[config.mk]
export PLATFORM = asap7
export DESIGN_NAME = conv_encoder_k3
export DESIGN_NICKNAME = d
export VERILOG_FILES = /design/src/rtl/conv_enc_pkg.sv /design/src/rtl/conv_enc_branch.sv /design/src/rtl/conv_encoder_k3.sv
export SDC_FILE = /design/constraint.sdc
export NUM_CORES = 1
export LEC_CHECK = 0
export BUFFER_PORTS_ARGS = -buffer_cell BUFx2_ASAP7_75t_R
export CORE_AREA = 1 1 5.1 5.3
export CORNER = BC
export CTS_CLUSTER_DIAMETER = 15
export DETAILED_ROUTE_END_ITERATION = 7
export DIE_AREA = 0 0 6.1 6.3
export PLACE_DENSITY = 0.52
export SLEW_MARGIN = 30
export SYNTH_ARGS = -nofsm -noshare
export SYNTH_HDL_FRONTEND = slang
export SYNTH_SLANG_ARGS = --single-unit
export TNS_END_PERCENT = 10
[constraint.sdc]
# times in ps, capacitances in fF
create_clock -name clk -period 130 [get_ports clk]
set_input_delay 19.5 -clock clk [delete_from_list [all_inputs] [get_ports clk]]
set_output_delay 19.5 -clock clk [all_outputs]
set_load 2 [all_outputs]
[src/rtl/conv_enc_pkg.sv]
// conv_enc_pkg: shared constants, state enum and symbol bundle for the
// K=3 rate-1/2 convolutional encoder (generators G0=111, G1=101).
package conv_enc_pkg;

    localparam int K = 3;
    localparam logic [K-1:0] G0_DEF = 3'b111;
    localparam logic [K-1:0] G1_DEF = 3'b101;
    localparam int TAIL_LEN = K - 1;
    localparam int CNT_W = $clog2(TAIL_LEN + 1);

    typedef enum logic {
        RUN,
        TAIL
    } enc_state_e;

    typedef struct packed {
        logic [1:0] sym;
        logic       last;
    } enc_sym_t;

endpackage

[src/rtl/conv_enc_branch.sv]
// conv_enc_branch: one code branch, parity of (window & G).
// Ports: window [K-1:0] in ({u, sr[1], sr[0]}), parity out.
module conv_enc_branch
    import conv_enc_pkg::*;
#(
    parameter logic [K-1:0] G = G0_DEF
) (
    input  logic [K-1:0] window,
    output logic         parity
);

    assign parity = ^(window & G);

endmodule

[src/rtl/conv_encoder_k3.sv]
// conv_encoder_k3: rate-1/2 K=3 encoder, framed bit in, 2-bit symbol out.
// Ports: clk, reset (sync, active-high); in_bit/in_valid/in_last/in_ready;
//   out_sym {c0,c1}/out_valid/out_last/out_ready.
// Build option: CONV_ENC_TAIL_EN appends K-1 zero tail symbols per frame;
//   without it, the last data symbol carries out_last and sr clears.
module conv_encoder_k3
    import conv_enc_pkg::*;
(
    input  logic       clk,
    input  logic       reset,
    input  logic       in_bit,
    input  logic       in_valid,
    input  logic       in_last,
    output logic       in_ready,
    output logic [1:0] out_sym,
    output logic       out_valid,
    output logic       out_last,
    input  logic       out_ready
);

    logic [K-2:0] sr_q;
    logic [K-2:0] sr_d;
    logic         slot_free;
    logic         accept;
    logic         load;
    logic         u;
    logic         sym_last;
    logic         c0;
    logic         c1;
    logic [K-1:0] window;
    enc_sym_t     out_q;
    logic         out_valid_q;

    // Output slot can take a new symbol when empty or being drained now.
    assign slot_free = !out_valid_q || out_ready;

`ifdef CONV_ENC_TAIL_EN
    enc_state_e       state_q;
    enc_state_e       state_d;
    logic [CNT_W-1:0] cnt_q;
    logic [CNT_W-1:0] cnt_d;

    assign in_ready = (state_q == RUN) && slot_free;
    assign accept   = in_valid && in_ready;

    always_ff @(posedge clk) begin
        if (reset) begin
            state_q <= RUN;
            cnt_q   <= '0;
        end else begin
            state_q <= state_d;
            cnt_q   <= cnt_d;
        end
    end

    always_comb begin
        state_d  = state_q;
        cnt_d    = cnt_q;
        load     = 1'b0;
        u        = 1'b0;
        sym_last = 1'b0;
        sr_d     = sr_q;
        unique case (1'b1)
            accept: begin
                load = 1'b1;
                u    = in_bit;
                sr_d = {in_bit, sr_q[1]};
                if (in_last) begin
                    state_d = TAIL;
                    cnt_d   = CNT_W'(TAIL_LEN);
                end
            end
            (state_q == TAIL) && slot_free: begin
                load  = 1'b1;
                cnt_d = cnt_q - CNT_W'(1);
                sr_d  = {1'b0, sr_q[1]};
                // Final tail bit: trellis is back in state 0.
                if (cnt_q == CNT_W'(1)) begin
                    sym_last = 1'b1;
                    sr_d     = '0;
                    state_d  = RUN;
                end
            end
            default: ;
        endcase
    end
`else
    assign in_ready = slot_free;
    assign accept   = in_valid && in_ready;

    always_comb begin
        load     = accept;
        u        = in_bit;
        sym_last = in_last;
        sr_d     = sr_q;
        if (accept) begin
            sr_d = in_last ? '0 : {in_bit, sr_q[1]};
        end
    end
`endif

    assign window = {u, sr_q};

    conv_enc_branch #(.G(G0_DEF)) u_br0 (
        .window (window),
        .parity (c0)
    );

    conv_enc_branch #(.G(G1_DEF)) u_br1 (
        .window (window),
        .parity (c1)
    );

    always_ff @(posedge clk) begin
        if (reset) begin
            sr_q        <= '0;
            out_valid_q <= 1'b0;
            out_q       <= '0;
        end else begin
            sr_q <= sr_d;
            if (load) begin
                out_valid_q <= 1'b1;
                out_q.sym   <= {c0, c1};
                out_q.last  <= sym_last;
            end else if (out_ready) begin
                out_valid_q <= 1'b0;
                out_q.last  <= 1'b0;
            end
        end
    end

    assign out_sym   = out_q.sym;
    assign out_last  = out_q.last;
    assign out_valid = out_valid_q;

endmodule
==> reports/metrics.csv, run 1 <==
stage;metric;value;unit
grt;first-pass GRT wire length;121;um
worst_setup_path;Slowest cell on crit path;DFFHQNx1;
timing;Setup TNS Final;0;ps
power_and_ir_drop;Sequential Power Share;46.0;%
cts;clock buffer depth;2;
power_and_ir_drop;Internal;0.000122;W
worst_setup_path;reg2reg setup slack;5;ps
timing;fin. max-slew vios;0;
timing;RSZ-0062 raised after global routing;no;
power_and_ir_drop;PD cells;26800;nW/um2
worst_setup_path;RR Startpoint;out_valid$_SDFFE_PP0P_;
timing;Rel. slew slack;91.5;%
detailed_routing;DRC;0;
detailed_routing;WL per Instance;0.885;um
timing;Final Cycle Share;96.1;%
placement;Buffers on Ports;10;
run;Max Cap Violations;0;
cts;CTS Hold Bufs;0;
grt;vias in the first global route;313;
floorplan;Core ar.;16.4;um2
yosys;Post-synth ARST share;0;%
floorplan;Initial Util;26.6;%
outcome;status;finished, final reports clean;
floorplan;chip height;6.30;um
worst_setup_path;Req. time, crit path;147;ps
yosys;syn_nets;40;
cells_and_area;# nets final;56;
yosys;most frequent cells after synthesis;INVx1 (7), DFFHQNx1 (6), AOI21x1 (3), OR3x1 (3);
cts;Clock transition at path regs;9;ps
yosys;#FFs+latches synth;6;
timing;fin crit period;125;ps
cts;clock latency at the later pin of the worst-skew pair;26;ps
worst_setup_path;reg-to-reg endpoint;sr_q[0]$_SDFFE_PP0P_;
power_and_ir_drop;Comb power frac;20.0;%
timing;achievable frequency;8000;MHz
cts;clock sinks;6;
worst_setup_path;Critical Setup Path Class;register to register;
grt;Tot GR Track Use;2.61;%
cells_and_area;Finished Layout Cells;78;
detailed_routing;post-route ant nets;0;
power_and_ir_drop;Peak VDD IR;4520;uV
detailed_routing;Pre-Repair DR Iteration Count;2;
yosys;Synth cell types;15;
floorplan;Die ar.;38.4;um2
cells_and_area;fraction of layout cells with a size suffix above 1;47.9;%
grt;Congestion Overflow GR;0;
cts;total CTS buffers;3;
cells_and_area;Area Growth Syn to Fin;42.5;%
cts;CTS Root Cell;BUFx2;
worst_setup_path;CP cell instances;BUFx3 -> OA21x2 -> OR2x4 -> AOI21x1;
power_and_ir_drop;P_leak;3.56;nW
yosys;syn avg cell area;0.128;um2
yosys;ranking of synthesized cells by area;DFFHQNx1 (40%), AOI21x1 (8.0%), INVx1 (7.0%), OR3x1 (6.0%), OAI21x1 (5.4%);
timing;clock skew;0.690;ps
yosys;area fraction of the dominant cell type after synthesis;40.1;%
grt;largest net degree at the start of global routing;9;
worst_setup_path;Max Fanout on Critical Path;8;
cts;CTS tree;done;
worst_setup_path;worst reg2reg path depth;4;
power_and_ir_drop;Sw Ratio;26.4;%
yosys;Syn Inst Count;34;
yosys;main flop type after synthesis;DFFHQNx1;
worst_hold_path;hold_sp;reset;
worst_hold_path;hold crit path type;input port to register;
worst_setup_path;CP max stage delay;37;ps
cts;post-CTS sizing;0;
detailed_routing;final WL;69;um
timing;final setup violation count;0;
timing;Final Hold Viols;0;
placement;Detailed Place HPWL;57.9;um
floorplan;io pins;11;
cells_and_area;Filler Cell Count;93;
placement;routability congestion estimate;0.463;
floorplan;number of cell rows;15;
worst_hold_path;Hold Path End;out_valid$_SDFFE_PP0P_;
yosys;most common cell in the netlist;INVx1;
yosys;Cell Area, Synth;4.36;um2
cts;H-tree lvl count;1;
floorplan;Die X;6.10;um
worst_setup_path;Startpoint Class;register;
yosys;register area share after synthesis;40.1;%
power_and_ir_drop;Clock Power Share;34.0;%
detailed_routing;initial DRC count;6;
power_and_ir_drop;sw power;0.0000440;W
yosys;Ys Warns;1;
placement;# placed instances;74;
detailed_routing;post-DR vias/cell;3.92;
worst_setup_path;Crit. End Element;register;
cells_and_area;Antenna diodes;0;
yosys;Yosys top cell by area;DFFHQNx1;
worst_setup_path;crit path DAT;142;ps
detailed_routing;routed vias;306;
worst_hold_path;Hold Path Stages;2;
timing;Worst Tran Pin Value;27.3;ps
## area by class of cell
class / count / area [um2] / area share, %
Clock buffer: 3 / 0.219 / 3.52
Inverter: 7 / 0.306 / 4.93
Multi-Input combinational cell: 20 / 2.16 / 34.7
Sequential cell: 6 / 1.75 / 28.2
Tap cell: 30 / 0.875 / 14.1
Timing Repair Buffer: 12 / 0.904 / 14.6
## cells by family (layout without fill, tap and decap cells)
logic type      count (synthesis)  count (layout)  synth area share [%]
flops                           6               6                  40.1
buf+inv                         8              22                  10.4
simple gates                   10              10                  21.4
compound gates                  8               8                  20.7
xor+xnor                        2               2                  7.36
## power groups by stage
stage	clock (W)	combinational [W]	sequential, W
3_5_place_dp	0	0.0000325	0.0000783
3_3_place_gp	0	0.0000326	0.0000783
6_report	0.0000565	0.0000333	0.0000765
5_1_grt	0.0000593	0.0000351	0.0000767
4_1_cts	0.0000574	0.0000337	0.0000765
2_1_floorplan	0	0.0000215	0.0000786
## how the worst max path moves through the flow
stage,cells past startpoint,end,from
detailed placement,3,out_sym[0]$_SDFFE_PP0P_,sr_q[0]$_SDFFE_PP0P_
CTS,4,sr_q[0]$_SDFFE_PP0P_,out_valid$_SDFFE_PP0P_
floorplan,4,sr_q[1]$_SDFFE_PP0P_,out_valid$_SDFFE_PP0P_
global placement,3,out_sym[0]$_SDFFE_PP0P_,sr_q[0]$_SDFFE_PP0P_
finish,4,sr_q[0]$_SDFFE_PP0P_,out_valid$_SDFFE_PP0P_
global route,4,sr_q[0]$_SDFFE_PP0P_,out_valid$_SDFFE_PP0P_
## state kept, by name, summed over array words and instances (netlist names)
name,cells
out_last,1
out_sym,2
out_valid,1
sr_q,2
## layout by cell type (no fill, tap or decap), drive strengths merged
master | Yosys | layout
BUF | 1 | 15
INV | 7 | 7
DFFHQN | 6 | 6
OR3 | 3 | 3
AOI21 | 3 | 3
OR2 | 3 | 3
OA21 | 2 | 2
OAI21 | 2 | 2
NAND2 | 2 | 2
XNOR2 | 1 | 1
OA211 | 1 | 1
NOR2 | 1 | 1
AND3 | 1 | 1
XOR2 | 1 | 1
## per-layer routing
layer,vias up,GRT usage [%],wire length [um]
M2,150,5.41,29
M7,-,0,0
M1,135,-,-
M5,0,2.07,4
M3,16,3.58,25
M6,0,0,0
M4,5,2.29,10
## stage by stage
| stage | hold WS (ps) | total power (W) | setup WS (ps) | cell area (um2) | utilization [%] |
|---|---|---|---|---|---|
| after global placement | 32.8 | 0.000111 | 15.1 | 5.90 | 36.0 |
| after CTS | 4.24 | 0.000168 | 5.75 | 6.21 | 37.9 |
| after detailed placement | 33.3 | 0.000111 | 14.2 | 5.90 | 36.0 |
| final | 4.03 | 0.000166 | 5.05 | 6.21 | 37.9 |
| after global routing | 4.55 | 0.000171 | 1.71 | 6.21 | 37.9 |
| after floorplan | 14.2 | 0.000100 | 5.29 | 4.36 | - |
## timing repair
| item | 4_1_cts | 5_1_grt |
|---|---|---|
| endpoints found under the setup margin | 1 | 0 |
| setup buffers | 2 | 0 |
| endpoints found under the hold margin | 0 | 0 |
## critical path, delay by kind of cell (launching register included)
family / cells / cell delay, ps
simple gates: 1 / 27
compound gates: 2 / 33
flops: 1 / 37
buf+inv: 1 / 17
Power figures use the tool's default switching activity.
==> run 2, diff against run 1 <==
--- a/config.mk
+++ b/config.mk
@@ -5,15 +5,19 @@
 export SDC_FILE = /design/constraint.sdc
 export NUM_CORES = 1
 export LEC_CHECK = 0
+export ABC_AREA = 1
 export BUFFER_PORTS_ARGS = -buffer_cell BUFx2_ASAP7_75t_R
 export CORE_AREA = 1 1 5.1 5.3
 export CORNER = BC
 export CTS_CLUSTER_DIAMETER = 15
 export DETAILED_ROUTE_END_ITERATION = 7
 export DIE_AREA = 0 0 6.1 6.3
-export PLACE_DENSITY = 0.52
+export PLACE_DENSITY = 0.56
+export REMOVE_ABC_BUFFERS = 1
 export SLEW_MARGIN = 30
 export SYNTH_ARGS = -nofsm -noshare
 export SYNTH_HDL_FRONTEND = slang
+export SYNTH_HIERARCHICAL = 1
+export SYNTH_MINIMUM_KEEP_SIZE = 0
 export SYNTH_SLANG_ARGS = --single-unit
 export TNS_END_PERCENT = 10
==> reports/metrics.csv, run 2 <==
stage;metric;value;unit;change
outcome;status;finished, final reports clean;;
power_and_ir_drop;Total Power;0.000191;W;+15%
worst_setup_path;Critical Setup Path Class;register to output port;;
floorplan;Core ar.;16.4;um2;unchanged
timing;Rel. slew slack;82.9;%;-8.5 points
worst_setup_path;Req. time, crit path;111;ps;-36 ps
power_and_ir_drop;sw power;0.0000568;W;+29%
detailed_routing;post-DR vias/cell;3.76;;-4.0%
power_and_ir_drop;Clock Power Share;28.4;%;-5.6 points
cells_and_area;# nets final;63;;+13%
yosys;syn avg cell area;0.128;um2;-0.28%
yosys;Ys Warns;34;;+33
floorplan;Die X;6.10;um;unchanged
grt;GR Layer Usage M2;5.02;%;-0.39 points
timing;RSZ-0062 raised after global routing;no;;
worst_setup_path;crit path DAT;104;ps;-38 ps
power_and_ir_drop;P_leak;3.99;nW;+12%
worst_setup_path;RR Startpoint;out_valid$_SDFFE_PP0P_;;
cells_and_area;Util after Layout;43.3;%;+5.4 points
timing;Final Hold Viols;0;;unchanged
grt;Congestion Overflow GR;0;;unchanged
placement;# placed instances;81;;+9.5%
detailed_routing;Pre-Repair DR Iteration Count;1;;-1
yosys;XOR/XNOR share of the synthesized area;10.5;%;+3.2 points
worst_setup_path;CP bufs+invs;2;;+1
cts;total CTS buffers;3;;unchanged
worst_setup_path;Slowest cell on crit path;DFFHQNx1;;
yosys;Post-synth ARST share;0;%;unchanged
grt;vias in the first global route;355;;+13%
placement;Buffers on Ports;10;;unchanged
yosys;Yosys top cell by area;DFFHQNx1;;
cells_and_area;Antenna diodes;0;;unchanged
timing;final setup violation count;0;;unchanged
placement;Detailed Place HPWL;55.7;um;-3.8%
cells_and_area;Filler Cell Count;99;;+6.5%
worst_hold_path;hold_sp;in_last;;
yosys;Cell Area, Synth;4.99;um2;+14%
yosys;most common cell in the netlist;INVx1;;
timing;fin. max-slew vios;0;;unchanged
worst_hold_path;hold crit path type;input port to register;;
cells_and_area;fraction of layout cells with a size suffix above 1;49.1;%;+1.2 points
yosys;main flop type after synthesis;DFFHQNx1;;
yosys;Synth cell types;9;;-6
grt;GR Layer Usage M3;4.15;%;+0.57 points
cells_and_area;Finished Layout Cells;85;;+9.0%
cells_and_area;Area Growth Syn to Fin;42.4;%;about the same
yosys;area fraction of the dominant cell type after synthesis;35.1;%;-5.0 points
yosys;largest family of logic cells by synthesized area;simple AND/OR/NAND/NOR gates;;
cts;post-CTS sizing;0;;unchanged
yosys;ranking of synthesized cells by area;DFFHQNx1 (35%), NOR2x2 (15%), OAI21x1 (14%), XOR2x1 (11%), AND2x2 (8.8%);;
grt;first-pass GRT wire length;125;um;+3.3%
cells_and_area;commonest non-fill, non-tap cell in the layout;BUFx2;;
worst_setup_path;Startpoint Class;register;;
detailed_routing;routed vias;320;;+4.6%
power_and_ir_drop;Internal;0.000134;W;+9.8%
timing;clock skew;1.07;ps;+0.383 ps
grt;most used routing layer;M2;;
placement;dpl ws;12.4;ps;-1.72 ps
power_and_ir_drop;Peak VDD IR;5350;uV;+18%
worst_setup_path;delay-heaviest family, CP;flip-flops;;
worst_setup_path;Crit. End Element;output port;;
cts;clock sinks;6;;unchanged
floorplan;io pins;11;;unchanged
detailed_routing;WL per Instance;0.847;um;-4.2%
cts;CTS tree;done;;
floorplan;number of cell rows;15;;unchanged
timing;Setup TNS Final;0;ps;unchanged
timing;achievable frequency;8090;MHz;+1.1%
yosys;Syn Inst Count;39;;+15%
grt;largest net degree at the start of global routing;11;;+2
worst_hold_path;Hold Path Stages;3;;+1
cts;Clock transition at path regs;9;ps;about the same
yosys;most frequent cells after synthesis;INVx1 (9), DFFHQNx1 (6), OAI21x1 (6);;
floorplan;Initial Util;30.4;%;+3.8 points
detailed_routing;final WL;72;um;+4.3%
timing;Worst Tran Pin Value;54.6;ps;+27.3 ps
worst_setup_path;WP depth;3;;-1
power_and_ir_drop;Sw Ratio;29.7;%;+3.3 points
floorplan;chip height;6.30;um;unchanged
power_and_ir_drop;Sequential Power Share;41.7;%;-4.3 points
worst_setup_path;critical path launch point;out_valid$_SDFFE_PP0P_;;
grt;grt M4 use;1.83;%;-0.46 points
timing;Setup WS post-layout;6.44;ps;+1.39 ps
yosys;register area share after synthesis;35.1;%;-5.0 points
cts;clock buffer depth;2;;unchanged
timing;fin crit period;124;ps;-1.39 ps
cts;clock latency at the later pin of the worst-skew pair;26;ps;about the same
yosys;adder-cell share of the synthesized area;0;%;unchanged
detailed_routing;post-route ant nets;0;;unchanged
run;Max Cap Violations;0;;unchanged
cts;CTS Root Cell;BUFx2;;
yosys;post-synthesis simple-gate area fraction;30.4;%;+9.0 points
grt;Tot GR Track Use;2.73;%;+0.12 points
worst_setup_path;worst reg2reg path depth;4;;unchanged
cts;H-tree lvl count;1;;unchanged
worst_setup_path;CP max stage delay;42;ps;+6 ps
detailed_routing;DRC;0;;unchanged
power_and_ir_drop;PD cells;26900;nW/um2;+0.58%
timing;Final Cycle Share;95.0;%;-1.1 points
worst_setup_path;Max Fanout on Critical Path;3;;-5
cells_and_area;most frequent cells in the layout;BUFx2 (13), INVx1 (9), OAI21x1 (7);;
yosys;#FFs+latches synth;6;;unchanged
detailed_routing;initial DRC count;0;;-6
placement;routability congestion estimate;0.458;;-1.0%
worst_setup_path;CP cell instances;NOR2x1 -> INVx1 -> BUFx2;;
yosys;fraction of the mapped netlist area in compound gates;16.1;%;-4.7 points
floorplan;Die ar.;38.4;um2;unchanged
power_and_ir_drop;Comb power frac;29.9;%;+9.9 points
run 2: power by group through the flow:
stage | clock network (W) | logic (W) | registers, W
final | 0.0000542 | 0.0000572 | 0.0000797
after global routing | 0.0000586 | 0.0000596 | 0.0000800
after CTS | 0.0000556 | 0.0000564 | 0.0000798
after detailed placement | 0 | 0.0000565 | 0.0000812
after global placement | 0 | 0.0000566 | 0.0000811
after floorplan | 0 | 0.0000412 | 0.0000815
run 2: through the flow:
| step | hold slack, ps | cell area [um2] |
|---|---|---|
| 6_report | 13.4 | 7.10 |
| 5_1_grt | 12.9 | 7.10 |
| 4_1_cts | 10.5 | 6.98 |
| 3_5_place_dp | 38.6 | 6.77 |
| 3_3_place_gp | 38.8 | 6.77 |
| 2_1_floorplan | 24.1 | 4.99 |
run 2: timing repair:
| item | CTS | global route |
|---|---|---|
| setup buffers | 1 | 0 |
| hold buffers | 0 | 0 |
| setup endpoints to repair | 1 | 1 |
| hold endpoints to repair | 0 | 0 |
| pin swaps | 0 | 1 |
| cloned | 0 | 1 |
run 2: worst paths after layout:
path                                                end  slack (ps)
worst max register to register     sr_q[1]$_SDFFE_PP0P_          16
worst min-delay path              out_last$_SDFFE_PP0P_          13
worst min register to register  out_sym[0]$_SDFFE_PP0P_          49
worst max-delay path                           in_ready           6
run 2: kinds of logic (layout without fill, tap and decap cells):
family | Yosys count | after routing
DFF | 6 | 6
xor gates and xnor gates | 3 | 3
buffers and inverters | 9 | 24
AOI/OAI and AO/OA | 7 | 8
and+or+nand+nor | 14 | 14
run 2: routing by layer:
| metal | up-vias | wire (um) |
|---|---|---|
| M1 | 144 | - |
| M2 | 147 | 26 |
| M3 | 19 | 27 |
| M4 | 10 | 10 |
| M5 | 0 | 7 |
| M6 | 0 | 0 |
| M7 | - | 0 |
run 2: worst min-delay path: cells and delay by family:
family                 cells  cell delay (ps)
and+or+nand+nor            1                6
AOI/OAI and AO/OA          1               10
buffers and inverters      1               13
run 2: area by class of cell:
| type | count | area [um2] | share of cell area, % |
|---|---|---|---|
| tap | 30 | 0.875 | 12.3 |
| clock buffer | 3 | 0.219 | 3.08 |
| timing repair buffer | 12 | 0.904 | 12.7 |
| sequential | 6 | 1.75 | 24.6 |
| inverter | 9 | 0.394 | 5.54 |
| multi-input combinational | 25 | 2.96 | 41.7 |
==> run 3, diff against run 2 <==
==> constraint.sdc (replaced) <==
# times in ps, capacitances in fF
create_clock -name clk -period 130 [get_ports clk]
set_input_delay 0 -clock clk [delete_from_list [all_inputs] [get_ports clk]]
set_output_delay 0 -clock clk [all_outputs]
set_load 2 [all_outputs]
==> reports/metrics.csv, run 3 (same netlist as run 2, synthesis figures left out) <==
stage;metric;value;unit;change
detailed_routing;M3 WL post-DR;25;um;-7.4%
timing;Final Hold Viols;0;;unchanged
worst_setup_path;Max Fanout on Critical Path;2;;-1
worst_setup_path;Req. time, crit path;130;ps;+20 ps
power_and_ir_drop;P_leak;4.03;nW;+1.0%
grt;vias in the first global route;365;;+2.8%
detailed_routing;Pre-Repair DR Iteration Count;1;;unchanged
placement;Detailed Place HPWL;55.7;um;unchanged
worst_setup_path;Crit. End Element;output port;;
worst_setup_path;Critical Setup Path Class;register to output port;;
detailed_routing;post-DR vias/cell;3.69;;-2.1%
cts;Clock transition at path regs;9;ps;about the same
floorplan;Core ar.;16.4;um2;unchanged
floorplan;number of cell rows;15;;unchanged
cells_and_area;Area Growth Syn to Fin;43.0;%;
timing;fin crit period;114;ps;-9.60 ps
timing;Rel. slew slack;80.7;%;-2.3 points
detailed_routing;M2 wire length;24;um;-7.7%
cts;H-tree lvl count;1;;unchanged
cts;CTS tree;done;;
outcome;status;finished, final reports clean;;
worst_setup_path;crit path DAT;114;ps;+10 ps
worst_setup_path;Startpoint Class;register;;
worst_setup_path;reg2reg setup slack;16;ps;about the same
cells_and_area;# nets final;64;;+1.6%
timing;Hold Worst Slack;1.74;ps;-11.6 ps
grt;first-pass GRT wire length;127;um;+1.6%
cts;clock buffer depth;2;;unchanged
placement;routability congestion estimate;0.458;;unchanged
cells_and_area;commonest non-fill, non-tap cell in the layout;BUFx2;;
detailed_routing;post-route ant nets;0;;unchanged
cts;clock latency at the later pin of the worst-skew pair;26;ps;about the same
cts;CTS Hold Bufs;2;;+2
floorplan;Initial Util;30.4;%;unchanged
floorplan;io pins;11;;unchanged
timing;achievable frequency;8770;MHz;+8.4%
cells_and_area;fraction of layout cells with a size suffix above 1;51.8;%;+2.7 points
worst_setup_path;worst reg2reg path depth;5;;+1
worst_hold_path;Hold Path Stages;3;;unchanged
detailed_routing;M4 wire length;9;um;-10%
power_and_ir_drop;Peak VDD IR;5340;uV;-0.11%
detailed_routing;final WL;67;um;-6.9%
detailed_routing;top layer in use;M5;;
floorplan;chip height;6.30;um;unchanged
cts;total CTS buffers;3;;unchanged
timing;fin. max-slew vios;0;;unchanged
worst_hold_path;hold crit path type;input port to register;;
cts;post-CTS sizing;0;;unchanged
detailed_routing;WL per Instance;0.779;um;-8.0%
placement;Buffers on Ports;10;;unchanged
cells_and_area;Antenna diodes;0;;unchanged
timing;clock skew;1.06;ps;-0.0145 ps
detailed_routing;initial DRC count;0;;unchanged
timing;Setup TNS Final;0;ps;unchanged
cells_and_area;most frequent cells in the layout;BUFx2 (15), INVx1 (9), OAI21x1 (6), DFFHQNx1 (6);;
grt;Congestion Overflow GR;0;;unchanged
power_and_ir_drop;PD cells;26800;nW/um2;-0.45%
detailed_routing;routed vias;317;;-0.94%
cts;clock sinks;6;;unchanged
cells_and_area;Filler Cell Count;99;;unchanged
grt;Tot GR Track Use;2.75;%;+0.019 points
cts;post-CTS setup buffers;0;;-1
grt;largest net degree at the start of global routing;11;;unchanged
timing;RSZ-0062 raised after global routing;no;;
timing;final setup violation count;0;;unchanged
timing;Final Cycle Share;87.7;%;-7.4 points
timing;Worst Tran Pin Value;61.8;ps;+7.21 ps
floorplan;Die X;6.10;um;unchanged
floorplan;Die ar.;38.4;um2;unchanged
run;Max Cap Violations;0;;unchanged
cts;CTS Root Cell;BUFx2;;
cells_and_area;Util after Layout;43.5;%;+0.18 points
detailed_routing;DRC;0;;unchanged
==> run 3: path summary, 6_finish.rpt <==
check / startpoint / endpoint
hold / removal: out_ready / out_valid$_SDFFE_PP0P_
setup / recovery: out_valid$_SDFFE_PP0P_ / in_ready
setup reg to reg: sr_q[1]$_SDFFE_PP0P_ / out_sym[1]$_SDFFE_PP0P_
hold reg to reg: out_sym[0]$_SDFFE_PP0P_ / out_sym[0]$_SDFFE_PP0P_
==> run 3: stage by stage <==
step	setup slack (ps)	instances	total power, W	cell area (um2)
floorplan	9.60	39	0.000123	4.99
global placement	12.8	81	0.000138	6.77
CTS	15.4	86	0.000193	7.13
detailed placement	12.4	81	0.000138	6.77
finish	16.0	86	0.000191	7.13
global route	10.6	86	0.000198	7.13
==> run 3: layout make-up <==
class                   instances  area (um2)  area share [%]
inverters                       9       0.394            5.52
clock buffers                   3       0.219            3.07
well taps                      30       0.875            12.3
flip-flops and latches          6        1.75            24.5
multi-input cells              24        2.84            39.9
repair buffers                 14        1.05            14.7
==> run 3: worst max-delay path, cell delays in order (launching register included) <==
cell and delay [ps]:
DFFHQNx1 40, BUFx3 16, NOR2x1 10, INVx1 7, BUFx2 15
==> run 3: metal layers <==
| layer | GRT usage, % | vias to the layer above |
|---|---|---|
| M1 | - | 144 |
| M2 | 5.02 | 145 |
| M3 | 4.23 | 18 |
| M4 | 1.83 | 10 |
| M5 | 2.83 | 0 |
| M6 | 0 | 0 |
| M7 | 0 | - |
==> run 3: report_power, final <==
group,total [W],switching [W],internal (W)
Sequential,0.0000796,0.00000299,0.0000766
Clock,0.0000542,0.0000237,0.0000306
Combinational,0.0000573,0.0000294,0.0000279
